Note: the PDK is modified. The flow below ran on ASAP7 with modified .lib files, in which the cells' delays, pin capacitances and power were randomly rescaled. The results are therefore not those of the original ASAP7. The other PDK files (.lef, .gds, wire RC) are unchanged.

--- src/rtl/sayac_pkg.sv ---
// rtl/sayac_pkg.sv - shared widths, state encoding and step helper for the counter decoder
package sayac_pkg;

   // Widths shared with the up/down step counter on the transmit side
   localparam int SAYAC_GENISLIK        = 6;
   localparam int ADIM_GENISLIK         = 3;
   localparam int VARSAYILAN_KILIT_ESIK = 3;

   // Decoder states: no previous sample, tracking, locked, sticky error
   typedef enum logic [1:0] {
      BOS     = 2'd0,
      TAKIP   = 2'd1,
      KILITLI = 2'd2,
      HATA    = 2'd3
   } durum_e;

   // Largest legal step magnitude for a given magnitude width
   function automatic int max_adim(input int miktar_genislik);
      return (1 << miktar_genislik) - 1;
   endfunction

endpackage

--- src/rtl/adim_siniflandir.sv ---
// rtl/adim_siniflandir.sv - combinational step classifier between two counter samples
module adim_siniflandir
   import sayac_pkg::*;
#(
   parameter int GENISLIK        = SAYAC_GENISLIK,
   parameter int MIKTAR_GENISLIK = ADIM_GENISLIK
) (
   input  logic [GENISLIK-1:0]        sayac_in,
   input  logic [GENISLIK-1:0]        onceki,
   output logic                       durma,
   output logic                       gecerli,
   output logic                       gecersiz,
   output logic                       yon,
   output logic [MIKTAR_GENISLIK-1:0] miktar,
   output logic                       tasma
);

   // The largest step must stay below half the modulus so up and down never overlap
   localparam logic [GENISLIK-1:0] MAX = GENISLIK'(max_adim(MIKTAR_GENISLIK));

   logic [GENISLIK-1:0] fark;
   logic [GENISLIK-1:0] ters;
   logic                yukari;
   logic                asagi;

   // Forward distance and its modular negation; a down step is a small negated distance
   assign fark   = sayac_in - onceki;
   assign ters   = onceki - sayac_in;
   assign yukari = (fark != '0) && (fark <= MAX);
   assign asagi  = (ters != '0) && (ters <= MAX);

   // Classify the step and report direction, magnitude and boundary crossing
   always_comb begin
      durma    = (fark == '0);
      gecerli  = yukari || asagi;
      gecersiz = (fark != '0) && !yukari && !asagi;
      yon      = yukari;
      miktar   = '0;
      tasma    = 1'b0;
      if (yukari) begin
         miktar = fark[MIKTAR_GENISLIK-1:0];
         tasma  = (sayac_in < onceki);
      end else if (asagi) begin
         miktar = ters[MIKTAR_GENISLIK-1:0];
         tasma  = (sayac_in > onceki);
      end
   end

endmodule

--- src/rtl/sayac_cozucu.sv ---
// rtl/sayac_cozucu.sv - recovers step direction/magnitude from sampled counter values and tracks lock
module sayac_cozucu
   import sayac_pkg::*;
#(
   parameter int GENISLIK        = SAYAC_GENISLIK,
   parameter int MIKTAR_GENISLIK = ADIM_GENISLIK,
   parameter int KILIT_ESIK      = VARSAYILAN_KILIT_ESIK
) (
   input  logic                       clk,
   input  logic                       sifirlama,
   input  logic [GENISLIK-1:0]        sayac_in,
   input  logic                       ornek,
   output logic                       yon,
   output logic [MIKTAR_GENISLIK-1:0] miktar,
   output logic                       gecerli,
   output logic                       durma,
   output logic                       tasma,
   output logic                       kilitli,
   output logic                       hata
);

   localparam int              SERI_W = $clog2(KILIT_ESIK + 1);
   localparam logic [SERI_W-1:0] ESIK = SERI_W'(KILIT_ESIK);

   durum_e                     durum_q, durum_d;
   logic [GENISLIK-1:0]        onceki_q, onceki_d;
   logic [SERI_W-1:0]          seri_q, seri_d;
   logic                       yon_q, yon_d;
   logic [MIKTAR_GENISLIK-1:0] miktar_q, miktar_d;
   logic                       gecerli_q, gecerli_d;
   logic                       durma_q, durma_d;
   logic                       tasma_q, tasma_d;
   logic                       hata_q, hata_d;

   logic                       c_durma;
   logic                       c_gecerli;
   logic                       c_gecersiz;
   logic                       c_yon;
   logic [MIKTAR_GENISLIK-1:0] c_miktar;
   logic                       c_tasma;

   adim_siniflandir #(
      .GENISLIK        (GENISLIK),
      .MIKTAR_GENISLIK (MIKTAR_GENISLIK)
   ) u_siniflandir (
      .sayac_in (sayac_in),
      .onceki   (onceki_q),
      .durma    (c_durma),
      .gecerli  (c_gecerli),
      .gecersiz (c_gecersiz),
      .yon      (c_yon),
      .miktar   (c_miktar),
      .tasma    (c_tasma)
   );

   // Next-state: one decision per strobe; yon_q/miktar_q double as the previous step for streak matching
   always_comb begin
      durum_d   = durum_q;
      onceki_d  = onceki_q;
      seri_d    = seri_q;
      yon_d     = yon_q;
      miktar_d  = miktar_q;
      gecerli_d = 1'b0;
      durma_d   = 1'b0;
      tasma_d   = 1'b0;
      hata_d    = hata_q;
      case (durum_q)
         BOS: begin
            if (ornek) begin
               onceki_d = sayac_in;
               durum_d  = TAKIP;
            end
         end
         TAKIP, KILITLI: begin
            if (ornek) begin
               onceki_d = sayac_in;
               if (c_durma) begin
                  durma_d = 1'b1;
                  seri_d  = '0;
                  durum_d = TAKIP;
               end else if (c_gecerli) begin
                  gecerli_d = 1'b1;
                  tasma_d   = c_tasma;
                  yon_d     = c_yon;
                  miktar_d  = c_miktar;
                  if ((c_yon == yon_q) && (c_miktar == miktar_q)) begin
                     seri_d = (seri_q >= ESIK) ? ESIK : seri_q + 1'b1;
                  end else begin
                     seri_d = SERI_W'(1);
                  end
                  durum_d = (seri_d == ESIK) ? KILITLI : TAKIP;
               end else if (c_gecersiz) begin
                  hata_d  = 1'b1;
                  durum_d = HATA;
               end
            end
         end
         default: begin
            durum_d = HATA;
         end
      endcase
   end

   // State and output registers; reset wins over a coincident strobe
   always_ff @(posedge clk) begin
      if (sifirlama) begin
         durum_q   <= BOS;
         onceki_q  <= '0;
         seri_q    <= '0;
         yon_q     <= 1'b0;
         miktar_q  <= '0;
         gecerli_q <= 1'b0;
         durma_q   <= 1'b0;
         tasma_q   <= 1'b0;
         hata_q    <= 1'b0;
      end else begin
         durum_q   <= durum_d;
         onceki_q  <= onceki_d;
         seri_q    <= seri_d;
         yon_q     <= yon_d;
         miktar_q  <= miktar_d;
         gecerli_q <= gecerli_d;
         durma_q   <= durma_d;
         tasma_q   <= tasma_d;
         hata_q    <= hata_d;
      end
   end

   assign yon     = yon_q;
   assign miktar  = miktar_q;
   assign gecerli = gecerli_q;
   assign durma   = durma_q;
   assign tasma   = tasma_q;
   assign kilitli = (durum_q == KILITLI);
   assign hata    = hata_q;

endmodule

--- config.mk ---
export PLATFORM = asap7
export DESIGN_NAME = sayac_cozucu
export DESIGN_NICKNAME = d
export VERILOG_FILES = /design/src/rtl/sayac_pkg.sv /design/src/rtl/adim_siniflandir.sv /design/src/rtl/sayac_cozucu.sv
export SDC_FILE = /design/constraint.sdc
export NUM_CORES = 1
export LEC_CHECK = 0
export BC_NLDM_LIB_FILES = /design/modified/asap7sc7p5t_AO_RVT_FF_nldm_211120.lib /design/modified/asap7sc7p5t_INVBUF_RVT_FF_nldm_220122.lib /design/modified/asap7sc7p5t_OA_RVT_FF_nldm_211120.lib /design/modified/asap7sc7p5t_SIMPLE_RVT_FF_nldm_211120.lib /design/modified/asap7sc7p5t_SEQ_RVT_FF_nldm_220123.lib
export BUFFER_PORTS_ARGS = -buffer_cell BUFx2_ASAP7_75t_R
export CELL_PAD_IN_SITES_DETAIL_PLACEMENT = 2
export CELL_PAD_IN_SITES_GLOBAL_PLACEMENT = 2
export CORE_UTILIZATION = 26
export CORNER = BC
export DETAILED_ROUTE_END_ITERATION = 7
export MAX_ROUTING_LAYER = M5
export PLACE_DENSITY_LB_ADDON = 0.1
export SYNTH_ARGS = -nofsm -noshare
export SYNTH_HDL_FRONTEND = slang
export SYNTH_HIERARCHICAL = 1
export SYNTH_MINIMUM_KEEP_SIZE = 0
export SYNTH_SLANG_ARGS = --single-unit
--- constraint.sdc ---
# times in ps, capacitances in fF
create_clock -name clk -period 370 [get_ports clk]
set_input_delay 18.5 -clock clk [delete_from_list [all_inputs] [get_ports clk]]
set_output_delay 18.5 -clock clk [all_outputs]
set_load 1 [all_outputs]
--- asap7_excerpts/config.mk ---
# Excerpt of asap7/config.mk
# The design's config.mk overrides what is set with ?=.
export DONT_USE_CELLS          = *x1p*_ASAP7* *xp*_ASAP7*
export DONT_USE_CELLS          += SDF* ICG*
export MIN_ROUTING_LAYER       ?= M2
export MIN_CLK_ROUTING_LAYER   ?= M4
export MAX_ROUTING_LAYER       ?= M7
--- asap7_excerpts/tech.lef ---
# Excerpt of asap7/lef/asap7_tech_1x_201209.lef
LAYER M2
  TYPE ROUTING ;
  DIRECTION HORIZONTAL ;
  WIDTH 0.018 ;
  PITCH 0.045 0.036 ;
END M2
LAYER M3
  TYPE ROUTING ;
  DIRECTION VERTICAL ;
  PITCH 0.036 ;
  WIDTH 0.018 ;
END M3
LAYER M4
  TYPE ROUTING ;
  DIRECTION HORIZONTAL ;
  PITCH 0.048 ;
  WIDTH 0.024 ;
END M4
LAYER M5
  TYPE ROUTING ;
  DIRECTION VERTICAL ;
  PITCH 0.048 ;
  WIDTH 0.024 ;
END M5
LAYER M6
  TYPE ROUTING ;
  DIRECTION HORIZONTAL ;
  PITCH 0.064 ;
  WIDTH 0.032 ;
END M6
LAYER M7
  TYPE ROUTING ;
  DIRECTION VERTICAL ;
  PITCH 0.064 ;
  WIDTH 0.032 ;
  TYPE ROUTING ;
  DIRECTION VERTICAL ;
END M7
# Excerpt of asap7/lef/asap7sc7p5t_28_R_1x_220121a.lef
SITE asap7sc7p5t
  CLASS CORE ;
  SIZE 0.054 BY 0.270 ;
END asap7sc7p5t
--- asap7_excerpts/setRC.tcl ---
# Excerpt of asap7/setRC.tcl
# kohm/um and fF/um, for estimates until the routed wires are extracted.
set_layer_rc -layer M2 -resistance 4.62311E-02 -capacitance 1.84542E-01
set_layer_rc -layer M3 -resistance 3.63251E-02 -capacitance 1.53955E-01
set_layer_rc -layer M4 -resistance 2.03083E-02 -capacitance 1.89434E-01
set_layer_rc -layer M5 -resistance 1.93005E-02 -capacitance 1.71593E-01
set_layer_rc -layer M6 -resistance 1.18619E-02 -capacitance 1.76146E-01
set_layer_rc -layer M7 -resistance 1.25311E-02 -capacitance 1.47030E-01
set_wire_rc -signal -resistance 3.23151E-02 -capacitance 1.73323E-01
set_wire_rc -clock -resistance 5.13971E-02 -capacitance 1.44549E-01
--- asap7_excerpts/modified/cells.lib ---
/* modified .lib (not the original values) */
/* Excerpt of the modified library that the flow read. Cells: for some kinds of gate, the type with
   the most instances after synthesis (run 1). It also covers part of the worst setup path after
   synthesis (run 1). Delay tables are given for some arcs of that path, cut to the rows and columns
   near its slews and loads. Of an arc's conditions, only those that set its delay on the path are
   kept. The other tables are samples, cut to their first index points. Units and nominal
   conditions, the same in each file, are given once. Everything else is left out. */
/* /design/modified/asap7sc7p5t_AO_RVT_FF_nldm_211120.lib (modified) */
library (asap7sc7p5t_AO_RVT_FF_nldm_211120) {
  delay_model : table_lookup;
  capacitive_load_unit (1,ff);
  leakage_power_unit : "1pW";
  time_unit : "1ps";
  voltage_unit : "1V";
  nom_voltage : 0.77;
  lu_table_template (delay_template_7x7_x1) {
    variable_1 : input_net_transition;
    variable_2 : total_output_net_capacitance;
  }
  cell (AO32x1_ASAP7_75t_R) {
    area : 0.11664;
    pin (Y) {
      direction : output;
      function : "(A1 * A2 * A3) + (B1 * B2)";
      timing () {
        related_pin : "A2";
        timing_sense : positive_unate;
        timing_type : combinational;
        when : "(A1 * A3 * B1 * !B2)";
        cell_fall (delay_template_7x7_x1) {
          index_1 ("10, 20, 40");
          index_2 ("0.72, 1.44, 2.88");
          values ( \
            "16.4755, 18.356, 21.5049", \
            "18.2439, 20.119, 23.2458", \
            "21.3059, 23.2066, 26.4011" \
          );
        }
      }
    }
    pin (A1) {
      direction : input;
      capacitance : 0.605967;
    }
    pin (A2) {
      direction : input;
      capacitance : 0.512013;
    }
    pin (A3) {
      direction : input;
      capacitance : 0.564018;
    }
    pin (B1) {
      direction : input;
      capacitance : 0.529641;
    }
    pin (B2) {
      direction : input;
      capacitance : 0.482967;
    }
  }
  cell (AOI22x1_ASAP7_75t_R) {
    area : 0.1458;
    leakage_power () {
      value : 242.952;
    }
    pin (Y) {
      direction : output;
      function : "(!A1 * !B1) + (!A1 * !B2) + (!A2 * !B1) + (!A2 * !B2)";
    }
    pin (A1) {
      direction : input;
      capacitance : 1.30681;
    }
    pin (A2) {
      direction : input;
      capacitance : 1.45511;
    }
    pin (B1) {
      direction : input;
      capacitance : 1.20248;
    }
    pin (B2) {
      direction : input;
      capacitance : 1.36093;
    }
  }
}
/* /design/modified/asap7sc7p5t_INVBUF_RVT_FF_nldm_220122.lib (modified) */
library (asap7sc7p5t_INVBUF_RVT_FF_nldm_211120) {
  lu_table_template (delay_template_7x7_x1) {
    variable_1 : input_net_transition;
    variable_2 : total_output_net_capacitance;
  }
  cell (BUFx6f_ASAP7_75t_R) {
    area : 0.1458;
    leakage_power () {
      value : 375.739;
    }
    pin (Y) {
      direction : output;
      function : "A";
      timing () {
        related_pin : "A";
        timing_sense : positive_unate;
        timing_type : combinational;
        cell_rise (delay_template_7x7_x1) {
          index_1 ("5, 10");
          index_2 ("2.88, 5.76");
          values ( \
            "9.83805, 11.3329", \
            "11.2246, 12.7119" \
          );
        }
      }
    }
    pin (A) {
      direction : input;
      capacitance : 1.39982;
    }
  }
  cell (INVx1_ASAP7_75t_R) {
    area : 0.04374;
    leakage_power () {
      value : 78.9312;
    }
    pin (Y) {
      direction : output;
      function : "!A";
      timing () {
        related_pin : "A";
        timing_sense : negative_unate;
        timing_type : combinational;
        cell_rise (delay_template_7x7_x1) {
          index_1 ("5, 10, 20");
          index_2 ("1.44, 2.88");
          values ( \
            "7.38976, 11.3761", \
            "9.12331, 13.0917", \
            "12.0168, 16.7173" \
          );
        }
      }
    }
    pin (A) {
      direction : input;
      capacitance : 0.69739;
    }
  }
}
/* /design/modified/asap7sc7p5t_OA_RVT_FF_nldm_211120.lib (modified) */
library (asap7sc7p5t_OA_RVT_FF_nldm_211120) {
  lu_table_template (delay_template_7x7_x1) {
    variable_1 : input_net_transition;
    variable_2 : total_output_net_capacitance;
  }
  power_lut_template (power_template_7x7_x1) {
    variable_1 : input_transition_time;
    variable_2 : total_output_net_capacitance;
  }
  cell (OA211x2_ASAP7_75t_R) {
    area : 0.11664;
    leakage_power () {
      value : 174.693;
    }
    pin (Y) {
      direction : output;
      function : "(A1 * B * C) + (A2 * B * C)";
      internal_power () {
        related_pin : "C";
        when : "(!A1 * A2 * B)";
        rise_power (power_template_7x7_x1) {
          index_1 ("5, 10, 20");
          index_2 ("1.44, 2.88, 5.76");
          values ( \
            "0.212846, 0.218411, 0.226975", \
            "0.210873, 0.216249, 0.224887", \
            "0.208423, 0.212964, 0.215613" \
          );
        }
      }
    }
    pin (A1) {
      direction : input;
      capacitance : 0.692692;
    }
    pin (A2) {
      direction : input;
      capacitance : 0.730136;
    }
    pin (B) {
      direction : input;
      capacitance : 0.559382;
    }
    pin (C) {
      direction : input;
      capacitance : 0.572494;
    }
  }
  cell (OAI21x1_ASAP7_75t_R) {
    area : 0.11664;
    pin (Y) {
      direction : output;
      function : "(!A1 * !A2) + (!B)";
      timing () {
        related_pin : "A2";
        timing_sense : negative_unate;
        timing_type : combinational;
        cell_rise (delay_template_7x7_x1) {
          index_1 ("5, 10, 20, 40");
          index_2 ("1.44, 2.88");
          values ( \
            "8.17034, 11.3469", \
            "9.20329, 12.394", \
            "11.0061, 14.4556", \
            "13.6965, 17.6932" \
          );
        }
      }
    }
    pin (A1) {
      direction : input;
      capacitance : 1.58619;
    }
    pin (A2) {
      direction : input;
      capacitance : 1.38102;
    }
    pin (B) {
      direction : input;
      capacitance : 1.76498;
    }
  }
}
/* /design/modified/asap7sc7p5t_SIMPLE_RVT_FF_nldm_211120.lib (modified) */
library (asap7sc7p5t_SIMPLE_RVT_FF_nldm_250407) {
  lu_table_template (delay_template_7x7) {
    variable_1 : input_net_transition;
    variable_2 : total_output_net_capacitance;
  }
  power_lut_template (power_template_7x7) {
    variable_1 : input_transition_time;
    variable_2 : total_output_net_capacitance;
  }
  cell (AND2x2_ASAP7_75t_R) {
    area : 0.08748;
    cell_leakage_power : 139.826;
    leakage_power () {
      value : 139.826;
    }
    pin (Y) {
      direction : output;
      function : "(A * B)";
    }
    pin (A) {
      direction : input;
      capacitance : 0.752151;
    }
    pin (B) {
      direction : input;
      capacitance : 0.767425;
    }
  }
  cell (AND5x1_ASAP7_75t_R) {
    area : 0.11664;
    pin (Y) {
      direction : output;
      function : "(A * B * C * D * E)";
      timing () {
        related_pin : "E";
        timing_sense : positive_unate;
        timing_type : combinational;
        cell_rise (delay_template_7x7) {
          index_1 ("5, 10, 20, 40");
          index_2 ("5.76, 11.52");
          values ( \
            "41.9601, 57.3958", \
            "42.5803, 58.0145", \
            "43.562, 58.9955", \
            "45.0167, 60.5029" \
          );
        }
      }
    }
    pin (A) {
      direction : input;
      capacitance : 0.752489;
    }
    pin (B) {
      direction : input;
      capacitance : 0.692982;
    }
    pin (C) {
      direction : input;
      capacitance : 0.691103;
    }
    pin (D) {
      direction : input;
      capacitance : 0.690674;
    }
    pin (E) {
      direction : input;
      capacitance : 0.745339;
    }
  }
  cell (FAx1_ASAP7_75t_R) {
    area : 0.20412;
    pin (CON) {
      direction : output;
      function : "(!A * !B) + (!A * !CI) + (!B * !CI)";
      timing () {
        related_pin : "CI";
        timing_sense : negative_unate;
        timing_type : combinational;
        when : "(A * !B)";
        cell_fall (delay_template_7x7) {
          index_1 ("5, 10, 20");
          index_2 ("1.44, 2.88");
          values ( \
            "15.7129, 22.3763", \
            "17.3628, 24.0576", \
            "20.7266, 27.4397" \
          );
        }
      }
    }
    pin (SN) {
      direction : output;
      function : "(A * B * !CI) + (A * !B * CI) + (!A * B * CI) + (!A * !B * !CI)";
    }
    pin (A) {
      direction : input;
      capacitance : 2.3702;
    }
    pin (B) {
      direction : input;
      capacitance : 2.6007;
    }
    pin (CI) {
      direction : input;
      capacitance : 1.9155;
    }
  }
  cell (MAJx2_ASAP7_75t_R) {
    area : 0.13122;
    cell_leakage_power : 195.927;
    leakage_power () {
      value : 195.927;
    }
    pin (Y) {
      direction : output;
      function : "(A * B) + (A * C) + (B * C)";
    }
    pin (A) {
      direction : input;
      capacitance : 0.765703;
    }
    pin (B) {
      direction : input;
      capacitance : 1.45081;
    }
    pin (C) {
      direction : input;
      capacitance : 1.24939;
    }
  }
  cell (NAND2x1_ASAP7_75t_R) {
    area : 0.08748;
    cell_leakage_power : 81.0553;
    leakage_power () {
      value : 81.0553;
    }
    pin (Y) {
      direction : output;
      function : "(!A) + (!B)";
      timing () {
        related_pin : "A";
        timing_sense : negative_unate;
        timing_type : combinational;
        cell_rise (delay_template_7x7) {
          index_1 ("5, 10, 20");
          index_2 ("0.72, 1.44");
          values ( \
            "5.04071, 6.34218", \
            "6.10609, 7.41533", \
            "7.9913, 9.54908" \
          );
        }
      }
    }
    pin (A) {
      direction : input;
      capacitance : 1.26241;
    }
    pin (B) {
      direction : input;
      capacitance : 1.26424;
    }
  }
  cell (NOR2x1_ASAP7_75t_R) {
    area : 0.08748;
    cell_leakage_power : 100.003;
    leakage_power () {
      value : 100.003;
    }
    pin (Y) {
      direction : output;
      function : "(!A * !B)";
      timing () {
        related_pin : "A";
        timing_sense : negative_unate;
        timing_type : combinational;
        cell_rise (delay_template_7x7) {
          index_1 ("5, 10, 20");
          index_2 ("0.72, 1.44, 2.88");
          values ( \
            "8.10003, 10.3552, 14.766", \
            "9.55497, 11.8821, 16.315", \
            "11.4294, 14.204, 19.1297" \
          );
        }
      }
    }
    pin (A) {
      direction : input;
      capacitance : 1.44896;
    }
    pin (B) {
      direction : input;
      capacitance : 1.46857;
    }
  }
  cell (OR3x1_ASAP7_75t_R) {
    area : 0.08748;
    cell_leakage_power : 120.131;
    leakage_power () {
      value : 120.131;
    }
    pin (Y) {
      direction : output;
      function : "(A) + (B) + (C)";
    }
    pin (A) {
      direction : input;
      capacitance : 0.790971;
    }
    pin (B) {
      direction : input;
      capacitance : 0.741956;
    }
    pin (C) {
      direction : input;
      capacitance : 0.781984;
    }
  }
  cell (OR4x2_ASAP7_75t_R) {
    area : 0.11664;
    pin (Y) {
      direction : output;
      function : "(A) + (B) + (C) + (D)";
      timing () {
        related_pin : "B";
        timing_sense : positive_unate;
        timing_type : combinational;
        cell_fall (delay_template_7x7) {
          index_1 ("5, 10");
          index_2 ("2.88, 5.76");
          values ( \
            "40.4439, 46.8476", \
            "41.6055, 48.0061" \
          );
        }
      }
    }
    pin (A) {
      direction : input;
      capacitance : 0.794913;
    }
    pin (B) {
      direction : input;
      capacitance : 0.742904;
    }
    pin (C) {
      direction : input;
      capacitance : 0.740136;
    }
    pin (D) {
      direction : input;
      capacitance : 0.761955;
    }
  }
  cell (XNOR2x2_ASAP7_75t_R) {
    area : 0.16038;
    cell_leakage_power : 248.528;
    leakage_power () {
      value : 248.528;
    }
    pin (Y) {
      direction : output;
      function : "(A * B) + (!A * !B)";
      timing () {
        related_pin : "A";
        timing_sense : negative_unate;
        timing_type : combinational;
        when : "!B";
        cell_fall (delay_template_7x7) {
          index_1 ("5, 10");
          index_2 ("1.44, 2.88, 5.76");
          values ( \
            "18.2942, 20.2279, 23.4157", \
            "19.3841, 21.3166, 24.5014" \
          );
        }
      }
      internal_power () {
        related_pin : "B";
        rise_power (power_template_7x7) {
          index_1 ("5, 10, 20");
          index_2 ("1.44, 2.88, 5.76");
          values ( \
            "1.71689, 1.74398, 1.76698", \
            "1.70049, 1.72596, 1.75036", \
            "1.69054, 1.71653, 1.74116" \
          );
        }
      }
    }
    pin (A) {
      direction : input;
      capacitance : 1.02813;
    }
    pin (B) {
      direction : input;
      capacitance : 0.963623;
    }
  }
}
/* /design/modified/asap7sc7p5t_SEQ_RVT_FF_nldm_220123.lib (modified) */
library (asap7sc7p5t_SEQ_RVT_FF_nldm_220123) {
  lu_table_template (delay_template_7x7) {
    variable_1 : input_net_transition;
    variable_2 : total_output_net_capacitance;
  }
  power_lut_template (passive_power_template_7x1) {
    variable_1 : input_transition_time;
  }
  cell (DFFHQNx1_ASAP7_75t_R) {
    area : 0.2916;
    leakage_power () {
      value : 367.703;
    }
    pin (QN) {
      direction : output;
      function : "IQN";
      timing () {
        related_pin : "CLK";
        timing_sense : non_unate;
        timing_type : rising_edge;
        cell_rise (delay_template_7x7) {
          index_1 ("5, 10");
          index_2 ("1.44, 2.88");
          values ( \
            "40.0531, 45.9355", \
            "41.7088, 47.598" \
          );
        }
      }
    }
    pin (CLK) {
      direction : input;
      capacitance : 0.490689;
      internal_power () {
        when : "(!D * !QN)";
        fall_power (passive_power_template_7x1) {
          index_1 ("5, 10, 20");
          values ( \
            "0.649645, 0.644401, 0.639734" \
          );
        }
      }
    }
    pin (D) {
      direction : input;
      capacitance : 0.584069;
    }
    ff (IQN,IQNN) {
      clocked_on : "CLK";
      next_state : "!D";
    }
  }
}
The following results are with the modified .lib, not the original.
### The excerpt's cells in the synthesized netlist (run 1)

Cells by type:

| library cell | count | total area (um2) |
|---|---|---|
| INVx1 | 31 | 1.356 |
| DFFHQNx1 | 18 | 5.249 |
| NAND2x1 | 16 | 1.400 |
| OA211x2 | 13 | 1.516 |
| XNOR2x2 | 11 | 1.764 |
| AND2x2 | 9 | 0.787 |
| NOR2x1 | 7 | 0.612 |
| MAJx2 | 6 | 0.787 |
| OR3x1 | 6 | 0.525 |
| BUFx6f | 4 | 0.583 |
| OR4x2 | 4 | 0.467 |
| AOI22x1 | 3 | 0.437 |
| AO32x1 | 3 | 0.350 |
| FAx1 | 2 | 0.408 |
| AND5x1 | 1 | 0.117 |
| OAI21x1 | 1 | 0.117 |
| other types (27) | 43 | 5.161 |
| all cells | 178 | 21.637 |

### Cell delays on the worst setup path before layout (run 1)

Ideal clock, no wire load.

| start of the path | value |
|---|---|
| path kind | flip-flop to flip-flop |
| launch clock arrival | 0.0 ps |

Arcs:

| library cell | pins | transitions | input slew (ps) | fanout | load (fF) | cell delay (ps) | output arrival (ps) |
|---|---|---|---|---|---|---|---|
| DFFHQNx1 | CLK -> QN | rise -> rise | 0.0 | 2 | 1.96 | 40.5 | 40.5 |
| INVx1 | A -> Y | rise -> fall | 22.1 | 6 | 7.55 | 27.0 | 67.5 |
| AND2x4 | B -> Y | fall -> fall | 41.4 | 3 | 2.28 | 21.9 | 89.5 |
| INVx1 | A -> Y | fall -> rise | 7.3 | 1 | 1.91 | 9.5 | 99.0 |
| FAx1 | CI -> CON | rise -> fall | 14.0 | 2 | 2.28 | 22.6 | 121.6 |
| MAJx2 | C -> Y | fall -> fall | 36.6 | 2 | 2.11 | 31.1 | 152.6 |
| OAI21x1 | A2 -> Y | fall -> rise | 12.1 | 2 | 1.99 | 10.8 | 163.5 |
| AND5x1 | E -> Y | rise -> rise | 17.0 | 1 | 1.03 | 30.6 | 194.1 |
| AO211x2 | C -> Y | rise -> rise | 13.8 | 7 | 5.67 | 19.4 | 213.4 |
| AO31x2 | B -> Y | rise -> rise | 16.7 | 2 | 1.63 | 16.2 | 229.7 |
| OA21x2 | B -> Y | rise -> rise | 8.0 | 2 | 1.71 | 14.8 | 244.5 |
| XNOR2x2 | A -> Y | rise -> fall | 8.3 | 1 | 0.74 | 18.1 | 262.6 |
| OR4x2 | B -> Y | fall -> fall | 5.2 | 4 | 3.01 | 40.8 | 303.3 |
| OR5x1 | E -> Y | fall -> fall | 19.9 | 2 | 1.51 | 45.4 | 348.7 |
| AO32x1 | A2 -> Y | fall -> fall | 19.2 | 1 | 0.58 | 17.7 | 366.5 |

| end of the path | value |
|---|---|
| arrival | 366.5 ps |
| required time | 362.3 ps |
| path slack | -4.1 ps |

The following results are with the modified .lib, not the original.
==> flow_summary.html, run 1 <==
<table>
<tr><th>Metric</th><th>Value</th></tr>
<tr><th colspan="2">Floorplan</th></tr>
<tr><td>Die Footprint</td><td>124 um2</td></tr>
<tr><td>Area of the core</td><td>80.8 um2</td></tr>
<tr><td>Total number of placement rows</td><td>33</td></tr>
<tr><td>Die Ht</td><td>11.1 um</td></tr>
<tr><td>Initial core utilization</td><td>26.8%</td></tr>
<tr><td>Boundary pin count</td><td>18</td></tr>
<tr><td>Die X-Extent</td><td>11.1 um</td></tr>
<tr><th colspan="2">GRT</th></tr>
<tr><td>Largest net degree at the start of global routing</td><td>14</td></tr>
<tr><td>Number of global-route vias before repair</td><td>1640</td></tr>
<tr><td>Global router's overall resource usage</td><td>6.06%</td></tr>
<tr><td>Overall overflow remaining after global route</td><td>0</td></tr>
<tr><td>Wire length of the first global-routing pass</td><td>752 um</td></tr>
<tr><th colspan="2">Synth</th></tr>
<tr><td>Fraction of synthesized cell area taken by the top area cell type</td><td>24.3%</td></tr>
<tr><td>Fraction of the yosys area taken by sequential cells</td><td>24.3%</td></tr>
<tr><td>Dominant cells by area after synthesis</td><td>DFFHQNx1_ASAP7_75t_R 24%, XNOR2x2_ASAP7_75t_R 8.2%, OA211x2_ASAP7_75t_R 7.0%</td></tr>
<tr><td>Post-synthesis cell type count</td><td>43</td></tr>
<tr><td>Share of async-settable or async-resettable flops after synthesis</td><td>0%</td></tr>
<tr><td>Syn avg cell area</td><td>0.122 um2</td></tr>
<tr><td>Number of nets produced by synthesis</td><td>189</td></tr>
<tr><td>Leading area contributor after synthesis</td><td>DFFHQNx1_ASAP7_75t_R</td></tr>
<tr><td>Number of standard cells after synthesis</td><td>178</td></tr>
<tr><td>Yosys warnings</td><td>33</td></tr>
<tr><td>Netlist area before placement</td><td>21.6 um2</td></tr>
<tr><td>Number of flip-flops and latches in the synthesized netlist</td><td>18</td></tr>
<tr><td>Primary FF master, synth</td><td>DFFHQNx1_ASAP7_75t_R</td></tr>
<tr><th colspan="2">Critical path</th></tr>
<tr><td>Critical Path Most Common Cell</td><td>INVx2_ASAP7_75t_R</td></tr>
<tr><td>Cell with the largest stage delay on the worst path</td><td>DFFHQNx1_ASAP7_75t_R</td></tr>
<tr><td>Maximum fanout along the worst path</td><td>5</td></tr>
<tr><td>Launching element type of the critical path</td><td>flop</td></tr>
<tr><td>Data arrival time of the critical path</td><td>381 ps</td></tr>
<tr><td>Sequence of cells on the critical path</td><td>INVx2, AND2x4, INVx2, FAx1, MAJx2, OAI21x1, AND5x1, AO211x2, AO31x2, OA21x2, XNOR2x2, OR4x2, OR5x1, AOI211x1</td></tr>
<tr><td>Critical path capture point type</td><td>flop</td></tr>
<tr><td>Required time worst endpoint</td><td>391 ps</td></tr>
<tr><td>Largest stage delay, worst path</td><td>48 ps</td></tr>
<tr><td>Worst setup path class</td><td>flop to flop</td></tr>
<tr><td>Slack of the worst reg-to-reg path</td><td>10 ps</td></tr>
<tr><th colspan="2">STA</th></tr>
<tr><td>Hold slack</td><td>1.55 ps</td></tr>
<tr><td>Time the final worst path needs with I/O delays and setup</td><td>360 ps</td></tr>
<tr><td>Setup clock skew after layout</td><td>2.44 ps</td></tr>
<tr><td>Max-slew violation count</td><td>0</td></tr>
<tr><td>Max Fclk</td><td>2780 MHz</td></tr>
<tr><td>Count of endpoints failing hold in the final timing report</td><td>0</td></tr>
<tr><td>Setup-violating endpoint count in the final report</td><td>0</td></tr>
<tr><td>Sum Neg Setup Slack</td><td>0 ps</td></tr>
<tr><td>Slew Limit Headroom</td><td>76.7%</td></tr>
<tr><td>Share of the cycle needed by the critical path after routing</td><td>97.4%</td></tr>
<tr><td>Slew at the pin closest to its max-slew limit</td><td>74.4 ps</td></tr>
<tr><th colspan="2">Clock network</th></tr>
<tr><td>H-tree Lvls</td><td>1</td></tr>
<tr><td>Buffer type at the clock tree root</td><td>BUFx2_ASAP7_75t_R</td></tr>
<tr><td>Sink count of the clock tree</td><td>18</td></tr>
<tr><td>Clock-pin slew reported for the worst setup and hold paths after clock tree synthesis</td><td>22 ps</td></tr>
<tr><td>Worst-skew pair later-pin latency</td><td>30 ps</td></tr>
<tr><td>Clock tree from TritonCTS</td><td>done</td></tr>
<tr><td>Maximum number of buffers from clock root to sink</td><td>2</td></tr>
<tr><td>Number of buffers inserted during clock tree synthesis</td><td>3</td></tr>
<tr><th colspan="2">Run</th></tr>
<tr><td># Max-Cap Violations</td><td>0</td></tr>
<tr><th colspan="2">Layout</th></tr>
<tr><td>Multi-input gate area in the final layout</td><td>14.0 um2</td></tr>
<tr><td>Final standard cell utilization of the core</td><td>31.4%</td></tr>
<tr><td>Most common cell after layout, fill and taps aside</td><td>INVx1_ASAP7_75t_R</td></tr>
<tr><td>Fill cells</td><td>478</td></tr>
<tr><td>Final Net Count</td><td>215</td></tr>
<tr><td>Area grow syn2layout</td><td>17.2%</td></tr>
<tr><td>Leading cell types in the layout, fill and taps excluded</td><td>28 x INVx1_ASAP7_75t_R, 21 x BUFx2_ASAP7_75t_R, 18 x DFFHQNx1_ASAP7_75t_R</td></tr>
<tr><td>Final antenna diode count</td><td>0</td></tr>
<tr><td>Footprint of the flip-flops and latches</td><td>5.25 um2</td></tr>
<tr><td>Share of cells above drive strength 1</td><td>49.3%</td></tr>
<tr><th colspan="2">Detailed routing</th></tr>
<tr><td>M4 wire len</td><td>10 um</td></tr>
<tr><td>Detailed-routing iteration count for the pre-antenna-repair pass</td><td>2</td></tr>
<tr><td>Total routed wirelength</td><td>446 um</td></tr>
<tr><td>Iter 0 DRT Violations</td><td>35</td></tr>
<tr><td>Antenna Nets Post-Route</td><td>0</td></tr>
<tr><td>Length of routed M3 wiring</td><td>224 um</td></tr>
<tr><td>Post-detailed-route DRC marker count</td><td>0</td></tr>
<tr><td>Routed vias/inst</td><td>5.77</td></tr>
<tr><td>Routed length per instance</td><td>1.66 um</td></tr>
<tr><td>Vias</td><td>1551</td></tr>
<tr><td>Sum of routed wire segments on M2</td><td>196 um</td></tr>
<tr><th colspan="2">Power</th></tr>
<tr><td>LEAKAGE</td><td>0.0294 uW</td></tr>
<tr><td>Ratio of total power to cell area</td><td>12300 nW/um2</td></tr>
<tr><td>Worst vdd ir</td><td>2130 uV</td></tr>
<tr><th colspan="2">Placement</th></tr>
<tr><td>Placer congestion estimate</td><td>0.543</td></tr>
<tr><td>Number of input and output port buffers inserted</td><td>17</td></tr>
<tr><td>Half-perimeter wire length after detailed placement</td><td>369 um</td></tr>
<tr><th colspan="2">Run status</th></tr>
<tr><td>Outcome</td><td>complete, no violations</td></tr>
<tr><th colspan="2">Min path</th></tr>
<tr><td>Path type of the worst min-delay path</td><td>input pin to flop</td></tr>
</table>
## critical path, delay by kind of cell (launching register included)
family,cells,cell delay [ps]
and+or+nand+nor,4,134
AOI/OAI and AO/OA,5,69
adders and majority gates,2,57
DFF,1,48
buffers and inverters,2,22
xor gates and xnor gates,1,18
## sequential cells by signal, indices dropped and copies added (netlist names)
register,flops
durma,1
durum_q,2
onceki_q,6
hata,1
miktar,3
seri_q,2
yon,1
gecerli,1
tasma,1
## cell type report
cell class / instances / share of cell area [%]
Inverter: 36 / 6.90
Sequential cell: 18 / 20.7
Tap cell: 66 / 7.59
Multi-Input combinational cell: 118 / 55.0
Clock buffer: 4 / 1.55
Timing Repair Buffer: 27 / 8.28
## synthesized netlist by cell type, types with 2 or more instances
| cell | number |
|---|---|
| OR4x2_ASAP7_75t_R | 4 |
| BUFx2_ASAP7_75t_R | 2 |
| FAx1_ASAP7_75t_R | 2 |
| BUFx6f_ASAP7_75t_R | 4 |
| OR2x2_ASAP7_75t_R | 2 |
| OA21x2_ASAP7_75t_R | 6 |
| OA211x2_ASAP7_75t_R | 13 |
| AOI211x1_ASAP7_75t_R | 2 |
| AND3x1_ASAP7_75t_R | 4 |
| INVx1_ASAP7_75t_R | 31 |
| NOR2x1_ASAP7_75t_R | 7 |
| XNOR2x2_ASAP7_75t_R | 11 |
| INVx2_ASAP7_75t_R | 3 |
| DFFHQNx1_ASAP7_75t_R | 18 |
| AOI22x1_ASAP7_75t_R | 3 |
| MAJx2_ASAP7_75t_R | 6 |
| NAND2x1_ASAP7_75t_R | 16 |
| AOI21x1_ASAP7_75t_R | 2 |
| AO21x1_ASAP7_75t_R | 2 |
| AO32x1_ASAP7_75t_R | 3 |
| AND2x2_ASAP7_75t_R | 9 |
| XOR2x2_ASAP7_75t_R | 2 |
| OR3x1_ASAP7_75t_R | 6 |
## through the flow
step / cells / power, uW / cell area (um2) / setup WS, ps
after floorplan: 178 / 234 / 21.7 / 5.82
after global placement: 261 / 254 / 24.6 / 6.56
after detailed placement: 261 / 256 / 24.6 / 3.70
after CTS: 266 / 312 / 25.1 / 5.61
after global routing: 269 / 324 / 25.4 / -0.620
final: 269 / 312 / 25.4 / 9.79
## logic make-up after synthesis
group	Yosys count	synth area share, %
AOI/OAI and AO/OA	38	22.6
xor gates and xnor gates	14	10.4
adders and majority gates	8	5.53
buffers and inverters	42	11.3
DFF	18	24.3
and+or+nand+nor	58	25.9
## what timing repair did
action                                  in CTS  in global routing
gates resized for setup                      0                  2
hold buffers                                 1                  0
setup buffers                                0                  3
endpoints found under the hold margin        2                  0
endpoints found under the setup margin       0                  2
## worst paths after layout
kind | endpoint | startpoint | depth (start not counted)
min reg2reg | hata$_SDFFE_PP0P_ | hata$_SDFFE_PP0P_ | 1
min | durum_q[1]$_SDFFE_PP0P_ | ornek | 3
max | durum_q[1]$_SDFFE_PP0P_ | onceki_q[0]$_SDFFE_PP0P_ | 14
max reg2reg | durum_q[1]$_SDFFE_PP0P_ | onceki_q[0]$_SDFFE_PP0P_ | 14
## layer usage
| metal | global-route usage, % | up-vias | part of all wire [%] |
|---|---|---|---|
| M3 | 10.0 | 28 | 50 |
| M2 | 10.1 | 867 | 44 |
| M7 | - | - | 0 |
| M4 | 0.718 | 12 | 2.2 |
| M6 | - | 0 | 0 |
| M5 | 1.59 | 0 | 3.1 |
| M1 | - | 644 | - |
## power by group
group / leakage (uW) / switching [uW] / total [uW] / internal [uW]
Combinational: 0.0219 / 78.3 / 167 / 88.9
Clock: 0.000407 / 24.9 / 57.1 / 32.2
Sequential: 0.00713 / 10.9 / 87.5 / 76.5
Total: 0.0294 / 114 / 312 / 198
(Power assumes the default switching activity.)
==> run 2, diff against run 1 <==
Clock period 370 ps to 380 ps, I/O delays scaled along.
The following results are with the modified .lib, not the original.
==> run 2 against run 1 <==
  * Via count is 2.9% lower
  * Critical endpoint unchanged
  * Highest routed layer unchanged
  * Register-to-register slack better by 3 ps
  * Maximum frequency is 2.0% lower
  * Die area stayed put
  * Sequential power is 2.6% lower
  * Routed wire length is 0.90% lower
  * Clock-buffer cell count stayed put
  * Clock power is 3% lower
  * Combinational power is 5% lower
  * Final area is 1.5% lower
  * Critical path depth stayed put
==> flow_summary.html, run 2 (same netlist as run 1, synthesis figures left out) <==
<table>
<tr><th>Metric</th><th>Value</th></tr>
<tr><th colspan="2">STA</th></tr>
<tr><td>Sum Neg Setup Slack</td><td>0 ps (unchanged)</td></tr>
<tr><td>Slew Limit Headroom</td><td>76.9% (+0.15 points)</td></tr>
<tr><td>Max-slew violation count</td><td>0 (unchanged)</td></tr>
<tr><td>Hold slack</td><td>2.56 ps (+1.00 ps)</td></tr>
<tr><td>Count of endpoints failing hold in the final timing report</td><td>0 (unchanged)</td></tr>
<tr><td>Max Fclk</td><td>2720 MHz (-2.0%)</td></tr>
<tr><td>Setup clock skew after layout</td><td>2.41 ps (-0.0266 ps)</td></tr>
<tr><td>Time the final worst path needs with I/O delays and setup</td><td>368 ps (+7.40 ps)</td></tr>
<tr><td>Setup repair after global routing missed its margin</td><td>no</td></tr>
<tr><td>Share of the cycle needed by the critical path after routing</td><td>96.7% (-0.61 points)</td></tr>
<tr><td>Slew at the pin closest to its max-slew limit</td><td>73.9 ps (-0.469 ps)</td></tr>
<tr><td>Setup-violating endpoint count in the final report</td><td>0 (unchanged)</td></tr>
<tr><th colspan="2">Floorplan</th></tr>
<tr><td>Boundary pin count</td><td>18 (unchanged)</td></tr>
<tr><td>Area of the core</td><td>80.8 um2 (unchanged)</td></tr>
<tr><td>Die Footprint</td><td>124 um2 (unchanged)</td></tr>
<tr><td>Die Ht</td><td>11.1 um (unchanged)</td></tr>
<tr><td>Initial core utilization</td><td>26.8% (unchanged)</td></tr>
<tr><td>Die X-Extent</td><td>11.1 um (unchanged)</td></tr>
<tr><td>Total number of placement rows</td><td>33 (unchanged)</td></tr>
<tr><th colspan="2">Placement</th></tr>
<tr><td>Post-DP Area</td><td>24.5 um2 (-0.41%)</td></tr>
<tr><td>Half-perimeter wire length after detailed placement</td><td>362 um (-2.0%)</td></tr>
<tr><td>Number of input and output port buffers inserted</td><td>17 (unchanged)</td></tr>
<tr><td>Placer congestion estimate</td><td>0.535 (-1.6%)</td></tr>
<tr><td>Placed cells</td><td>260 (-0.38%)</td></tr>
<tr><th colspan="2">Clock network</th></tr>
<tr><td>Number of buffers inserted during clock tree synthesis</td><td>3 (unchanged)</td></tr>
<tr><td>Worst-skew pair later-pin latency</td><td>30 ps (about the same)</td></tr>
<tr><td>Maximum number of buffers from clock root to sink</td><td>2 (unchanged)</td></tr>
<tr><td>Setup repair bufs after CTS</td><td>0 (unchanged)</td></tr>
<tr><td>Sink count of the clock tree</td><td>18 (unchanged)</td></tr>
<tr><td>Buffer type at the clock tree root</td><td>BUFx2_ASAP7_75t_R</td></tr>
<tr><td>Clock-pin slew reported for the worst setup and hold paths after clock tree synthesis</td><td>22 ps (about the same)</td></tr>
<tr><td>Clock tree from TritonCTS</td><td>done</td></tr>
<tr><td>H-tree Lvls</td><td>1 (unchanged)</td></tr>
<tr><th colspan="2">Layout</th></tr>
<tr><td>Leading cell types in the layout, fill and taps excluded</td><td>30 x INVx1_ASAP7_75t_R, 21 x BUFx2_ASAP7_75t_R, 18 x DFFHQNx1_ASAP7_75t_R</td></tr>
<tr><td>Share of cells above drive strength 1</td><td>47.2% (-2.0 points)</td></tr>
<tr><td>Final standard cell utilization of the core</td><td>30.9% (-0.47 points)</td></tr>
<tr><td>Final Net Count</td><td>211 (-1.9%)</td></tr>
<tr><td>Max FFs per register</td><td>6 (unchanged)</td></tr>
<tr><td>Final antenna diode count</td><td>0 (unchanged)</td></tr>
<tr><td>Most common cell after layout, fill and taps aside</td><td>INVx1_ASAP7_75t_R</td></tr>
<tr><td>Post-route cell area</td><td>25.0 um2 (-1.5%)</td></tr>
<tr><td>Largest register by flop count</td><td>onceki_q</td></tr>
<tr><td>Fill cells</td><td>456 (-4.6%)</td></tr>
<tr><td>Area grow syn2layout</td><td>15.5%</td></tr>
<tr><td>Final instance count without filler cells</td><td>265 (-1.5%)</td></tr>
<tr><th colspan="2">Min path</th></tr>
<tr><td>Path type of the worst min-delay path</td><td>input pin to flop</td></tr>
<tr><th colspan="2">Power</th></tr>
<tr><td>LEAKAGE</td><td>0.0288 uW (-2.1%)</td></tr>
<tr><td>Ratio of total power to cell area</td><td>12000 nW/um2 (-2.7%)</td></tr>
<tr><td>Worst vdd ir</td><td>2030 uV (-4.6%)</td></tr>
<tr><th colspan="2">Run status</th></tr>
<tr><td>Outcome</td><td>complete, no violations</td></tr>
<tr><th colspan="2">GRT</th></tr>
<tr><td>Largest net degree at the start of global routing</td><td>14 (unchanged)</td></tr>
<tr><td>Global router's overall resource usage</td><td>6.02% (-0.038 points)</td></tr>
<tr><td>Overall overflow remaining after global route</td><td>0 (unchanged)</td></tr>
<tr><td>Number of global-route vias before repair</td><td>1622 (-1.1%)</td></tr>
<tr><td>Wire length of the first global-routing pass</td><td>750 um (-0.27%)</td></tr>
<tr><th colspan="2">Detailed routing</th></tr>
<tr><td>Detailed-routing iteration count for the pre-antenna-repair pass</td><td>3 (+1)</td></tr>
<tr><td>Post-detailed-route DRC marker count</td><td>0 (unchanged)</td></tr>
<tr><td>Iter 0 DRT Violations</td><td>61 (+74%)</td></tr>
<tr><td>Routed length per instance</td><td>1.67 um (+0.60%)</td></tr>
<tr><td>Antenna Nets Post-Route</td><td>0 (unchanged)</td></tr>
<tr><td>Routed vias/inst</td><td>5.68 (-1.4%)</td></tr>
<tr><td>Total routed wirelength</td><td>442 um (-0.90%)</td></tr>
<tr><td>Vias</td><td>1506 (-2.9%)</td></tr>
<tr><th colspan="2">Critical path</th></tr>
<tr><td>Maximum fanout along the worst path</td><td>5 (unchanged)</td></tr>
<tr><td>Worst setup path class</td><td>flop to flop</td></tr>
<tr><td>Data arrival time of the critical path</td><td>388 ps (+8 ps)</td></tr>
<tr><td>Critical path capture point type</td><td>flop</td></tr>
<tr><td>Required time worst endpoint</td><td>401 ps (+10 ps)</td></tr>
<tr><td>Largest stage delay, worst path</td><td>50 ps (+2 ps)</td></tr>
<tr><td>Sequence of cells on the critical path</td><td>INVx2, AND2x4, INVx1, FAx1, MAJx2, OAI21x1, AND5x1, AO211x2, AO31x2, OA21x2, XNOR2x2, OR4x2, OR5x1, AOI211x1</td></tr>
<tr><td>Cell with the largest stage delay on the worst path</td><td>DFFHQNx1_ASAP7_75t_R</td></tr>
<tr><td>Launching element type of the critical path</td><td>flop</td></tr>
<tr><th colspan="2">Run</th></tr>
<tr><td># Max-Cap Violations</td><td>0 (unchanged)</td></tr>
</table>
[run 2: cell count changes in the layout (fill, tap and decap cells not counted)]
cell,previous run,this run
INVx2_ASAP7_75t_R,6,4
BUFx3_ASAP7_75t_R,9,5
INVx1_ASAP7_75t_R,28,30
[run 2: power breakdown]
part | leakage, uW | switching (uW) | internal (uW) | total [uW]
Sequential | 0.00713 | 10.7 | 74.5 | 85.2
Combinational | 0.0213 | 75.0 | 83.0 | 158
Clock | 0.000407 | 24.2 | 31.4 | 55.6
[run 2: worst paths after layout]
kind | startpoint | to | slack [ps] | depth (start not counted)
worst max-delay path | onceki_q[0]$_SDFFE_PP0P_ | durum_q[1]$_SDFFE_PP0P_ | 12 | 14
worst min register to register | hata$_SDFFE_PP0P_ | hata$_SDFFE_PP0P_ | 37 | 1
worst min-delay path | ornek | durum_q[1]$_SDFFE_PP0P_ | 3 | 3
worst max register to register | onceki_q[0]$_SDFFE_PP0P_ | durum_q[1]$_SDFFE_PP0P_ | 12 | 14
[run 2: cell type report]
cell class	instances	area (um2)	area share, %
Clock buffer	4	0.394	1.58
Inverter	36	1.72	6.88
Multi-Input combinational cell	118	14.0	55.8
Sequential cell	18	5.25	21.0
Tap cell	66	1.92	7.70
Timing Repair Buffer	23	1.75	7.00
[run 2: per-stage QoR]
| step | total power [uW] | worst slack [ps] |
|---|---|---|
| CTS | 301 | 3.39 |
| floorplan | 228 | 5.87 |
| global route | 310 | 2.82 |
| finish | 299 | 12.4 |
| detailed placement | 247 | 2.44 |
| global placement | 246 | 6.78 |
[run 2: repair_timing]
action | CTS | global route
hold buffers | 1 | 0
resized for setup | 0 | 1
hold endpoints to repair | 2 | 0
endpoints found under the setup margin | 0 | 2
[run 2: worst max-delay path: cells and delay by family, from the launching register on]
kind	cells	cell delay, ps
and+or+nand+nor	4	137
AOI/OAI and AO/OA	5	70
adders and majority gates	2	55
DFF	1	50
buffers and inverters	2	25
xor gates and xnor gates	1	18
[run 2: layer usage]
metal / global-route usage, % / up-vias / wire [um]
M1: - / 634 / -
M2: 10.0 / 836 / 192
M3: 9.74 / 24 / 223
M4: 0.784 / 12 / 11
M5: 1.76 / 0 / 14
M6: - / 0 / 0
M7: - / - / 0
==> run 3, diff against run 2 <==
==> constraint.sdc (replaced) <==
# times in ps, capacitances in fF
create_clock -name clk -period 380 [get_ports clk]
set_input_delay 38 -clock clk [delete_from_list [all_inputs] [get_ports clk]]
set_output_delay 38 -clock clk [all_outputs]
set_load 1 [all_outputs]
The following results are with the modified .lib, not the original.
==> run 3 against run 2 <==
  * Power is 0.10% lower
  * Maximum frequency is essentially flat
  * Core utilization fell by 0.090 points
  * Non-clock buffer count fell by 1
  * Final cell count fell by 0.38%
  * Sequential cell count unchanged
  * Clock power is essentially flat
  * Global-route usage did not move
  * Combinational power is essentially flat
  * Clock-buffer cell count stayed put
  * Hold slack better by 13 ps
  * Largest cell class unchanged
  * Highest routed layer unchanged
==> flow_summary.html, run 3 (same netlist as run 1, synthesis figures left out) <==
<table>
<tr><th>Metric</th><th>Value</th></tr>
<tr><th colspan="2">STA</th></tr>
<tr><td>Sum Neg Setup Slack</td><td>0 ps (unchanged)</td></tr>
<tr><td>Max-slew violation count</td><td>0 (unchanged)</td></tr>
<tr><td>Max Fclk</td><td>2720 MHz (about the same)</td></tr>
<tr><td>Time the final worst path needs with I/O delays and setup</td><td>368 ps (-0.0186 ps)</td></tr>
<tr><td>Least setup slack across all paths after layout</td><td>12.4 ps (+0.0186 ps)</td></tr>
<tr><td>Setup clock skew after layout</td><td>2.41 ps (+0.00217 ps)</td></tr>
<tr><td>Setup-violating endpoint count in the final report</td><td>0 (unchanged)</td></tr>
<tr><td>Slew Limit Headroom</td><td>77.0% (+0.13 points)</td></tr>
<tr><td>Setup repair after global routing missed its margin</td><td>no</td></tr>
<tr><td>Slew at the pin closest to its max-slew limit</td><td>73.5 ps (-0.403 ps)</td></tr>
<tr><td>Count of endpoints failing hold in the final timing report</td><td>0 (unchanged)</td></tr>
<tr><td>Share of the cycle needed by the critical path after routing</td><td>96.7% (about the same)</td></tr>
<tr><th colspan="2">GRT</th></tr>
<tr><td>Global router's overall resource usage</td><td>6.02% (unchanged)</td></tr>
<tr><td>Largest net degree at the start of global routing</td><td>14 (unchanged)</td></tr>
<tr><td>Overall overflow remaining after global route</td><td>0 (unchanged)</td></tr>
<tr><td>Wire length of the first global-routing pass</td><td>750 um (unchanged)</td></tr>
<tr><td>Number of global-route vias before repair</td><td>1622 (unchanged)</td></tr>
<tr><th colspan="2">Floorplan</th></tr>
<tr><td>Total number of placement rows</td><td>33 (unchanged)</td></tr>
<tr><td>Boundary pin count</td><td>18 (unchanged)</td></tr>
<tr><td>Die Footprint</td><td>124 um2 (unchanged)</td></tr>
<tr><td>Die Ht</td><td>11.1 um (unchanged)</td></tr>
<tr><td>Die X-Extent</td><td>11.1 um (unchanged)</td></tr>
<tr><td>Initial core utilization</td><td>26.8% (unchanged)</td></tr>
<tr><td>Area of the core</td><td>80.8 um2 (unchanged)</td></tr>
<tr><th colspan="2">Detailed routing</th></tr>
<tr><td>Iter 0 DRT Violations</td><td>54 (-11%)</td></tr>
<tr><td>Routed vias/inst</td><td>5.69 (+0.11%)</td></tr>
<tr><td>Post-detailed-route DRC marker count</td><td>0 (unchanged)</td></tr>
<tr><td>Detailed-routing iteration count for the pre-antenna-repair pass</td><td>3 (unchanged)</td></tr>
<tr><td>Routed length per instance</td><td>1.67 um (about the same)</td></tr>
<tr><td>Vias</td><td>1502 (-0.27%)</td></tr>
<tr><td>Total routed wirelength</td><td>440 um (-0.45%)</td></tr>
<tr><td>Antenna Nets Post-Route</td><td>0 (unchanged)</td></tr>
<tr><th colspan="2">Clock network</th></tr>
<tr><td>Sink count of the clock tree</td><td>18 (unchanged)</td></tr>
<tr><td>CTS Hold Bufs</td><td>0 (-1)</td></tr>
<tr><td>Maximum number of buffers from clock root to sink</td><td>2 (unchanged)</td></tr>
<tr><td>Buffer type at the clock tree root</td><td>BUFx2_ASAP7_75t_R</td></tr>
<tr><td>Clock-pin slew reported for the worst setup and hold paths after clock tree synthesis</td><td>22 ps (about the same)</td></tr>
<tr><td>Worst-skew pair later-pin latency</td><td>30 ps (about the same)</td></tr>
<tr><td>H-tree Lvls</td><td>1 (unchanged)</td></tr>
<tr><td>Clock tree from TritonCTS</td><td>done</td></tr>
<tr><td>Number of buffers inserted during clock tree synthesis</td><td>3 (unchanged)</td></tr>
<tr><th colspan="2">Layout</th></tr>
<tr><td>Largest register by flop count</td><td>onceki_q</td></tr>
<tr><td>Final antenna diode count</td><td>0 (unchanged)</td></tr>
<tr><td>Share of cells above drive strength 1</td><td>47.0% (-0.27 points)</td></tr>
<tr><td>Area grow syn2layout</td><td>15.2%</td></tr>
<tr><td>Final Net Count</td><td>210 (-0.47%)</td></tr>
<tr><td>Leading cell types in the layout, fill and taps excluded</td><td>30 x INVx1_ASAP7_75t_R, 20 x BUFx2_ASAP7_75t_R, 18 x DFFHQNx1_ASAP7_75t_R</td></tr>
<tr><td>Most common cell after layout, fill and taps aside</td><td>INVx1_ASAP7_75t_R</td></tr>
<tr><td>Fill cells</td><td>455 (-0.22%)</td></tr>
<tr><td>Max FFs per register</td><td>6 (unchanged)</td></tr>
<tr><th colspan="2">Run</th></tr>
<tr><td># Max-Cap Violations</td><td>0 (unchanged)</td></tr>
<tr><th colspan="2">Placement</th></tr>
<tr><td>Placer congestion estimate</td><td>0.535 (unchanged)</td></tr>
<tr><td>Worst setup slack after placement</td><td>2.44 ps (unchanged)</td></tr>
<tr><td>Half-perimeter wire length after detailed placement</td><td>362 um (unchanged)</td></tr>
<tr><td>Number of input and output port buffers inserted</td><td>17 (unchanged)</td></tr>
<tr><th colspan="2">Critical path</th></tr>
<tr><td>Worst setup path class</td><td>flop to flop</td></tr>
<tr><td>Maximum fanout along the worst path</td><td>5 (unchanged)</td></tr>
<tr><td>Data arrival time of the critical path</td><td>388 ps (about the same)</td></tr>
<tr><td>Cell count of the worst reg-to-reg path</td><td>14 (unchanged)</td></tr>
<tr><td>Critical R2R Capture</td><td>durum_q[1]$_SDFFE_PP0P_</td></tr>
<tr><td>Critical path capture point type</td><td>flop</td></tr>
<tr><td>Launch point of the critical path</td><td>onceki_q[0]$_SDFFE_PP0P_</td></tr>
<tr><td>Required time worst endpoint</td><td>401 ps (about the same)</td></tr>
<tr><td>Launching element type of the critical path</td><td>flop</td></tr>
<tr><td>Worst reg2reg startpoint</td><td>onceki_q[0]$_SDFFE_PP0P_</td></tr>
<tr><td>Slack of the worst reg-to-reg path</td><td>12 ps (about the same)</td></tr>
<tr><td>End point of the critical path</td><td>durum_q[1]$_SDFFE_PP0P_</td></tr>
<tr><th colspan="2">Power</th></tr>
<tr><td>LEAKAGE</td><td>0.0287 uW (-0.22%)</td></tr>
<tr><td>Worst vdd ir</td><td>2030 uV (about the same)</td></tr>
<tr><td>Ratio of total power to cell area</td><td>12000 nW/um2 (+0.19%)</td></tr>
<tr><th colspan="2">Run status</th></tr>
<tr><td>Outcome</td><td>complete, no violations</td></tr>
<tr><th colspan="2">Min path</th></tr>
<tr><td>Path type of the worst min-delay path</td><td>input pin to flop</td></tr>
</table>
## run 3: changes by cell type in the layout (fill, tap and decap cells not counted), sizes merged
cell / previous run / this run
BUF: 27 / 26
## run 3: worst min-delay path by stage
stage	slack (ps)	from	depth (start not counted)	end
floorplan	36	hata$_SDFFE_PP0P_	1	hata$_SDFFE_PP0P_
global placement	37	hata$_SDFFE_PP0P_	1	hata$_SDFFE_PP0P_
detailed placement	37	hata$_SDFFE_PP0P_	1	hata$_SDFFE_PP0P_
CTS	15	sifirlama	2	hata$_SDFFE_PP0P_
global route	15	sifirlama	2	hata$_SDFFE_PP0P_
finish	15	sifirlama	2	hata$_SDFFE_PP0P_
## run 3: routing by layer
metal / vias up / track usage (%) / routed length [um]
M2: 834 / 10.0 / 192
M1: 632 / - / -
M3: 24 / 9.67 / 221
M5: 0 / 1.87 / 16
M4: 12 / 0.784 / 11
M7: - / - / 0
M6: 0 / - / 0
## run 3: worst max-delay path, cell delays in order, from the launching register on
cell                  delay, ps
DFFHQNx1_ASAP7_75t_R         50
INVx2_ASAP7_75t_R            16
AND2x4_ASAP7_75t_R           17
INVx1_ASAP7_75t_R             9
FAx1_ASAP7_75t_R             24
MAJx2_ASAP7_75t_R            32
OAI21x1_ASAP7_75t_R          12
AND5x1_ASAP7_75t_R           31
AO211x2_ASAP7_75t_R          17
AO31x2_ASAP7_75t_R           16
OA21x2_ASAP7_75t_R           15
XNOR2x2_ASAP7_75t_R          18
OR4x2_ASAP7_75t_R            42
OR5x1_ASAP7_75t_R            47
AOI211x1_ASAP7_75t_R         10
## run 3: report_power, final
part | total [uW] | internal, uW | switching, uW
Combinational | 158 | 82.7 | 74.9
Clock | 55.6 | 31.4 | 24.2
Sequential | 85.2 | 74.5 | 10.7
## run 3: timing repair
| action | 4_1_cts | 5_1_grt |
|---|---|---|
| gates resized for setup | 0 | 1 |
| setup buffers | 0 | 0 |
| endpoints found under the setup margin | 0 | 2 |
## run 3: layout make-up
cell class	count	area, um2	share of cell area (%)
inverter	36	1.72	6.90
tap	66	1.92	7.72
timing repair buffer	22	1.68	6.73
sequential	18	5.25	21.1
clock buffer	4	0.394	1.58
multi-input combinational	118	14.0	56.0
## run 3: metrics by stage
stage / instance area [um2] / total power (uW) / hold WS (ps) / utilization (%) / std cells
after floorplan: 21.6 / 228 / 35.8 / - / 178
after global placement: 24.5 / 246 / 36.7 / 30.3 / 260
after detailed placement: 24.5 / 247 / 37.3 / 30.3 / 260
after CTS: 24.9 / 301 / 14.8 / 30.8 / 264
after global routing: 24.9 / 310 / 14.6 / 30.8 / 264
final: 24.9 / 298 / 15.5 / 30.8 / 264
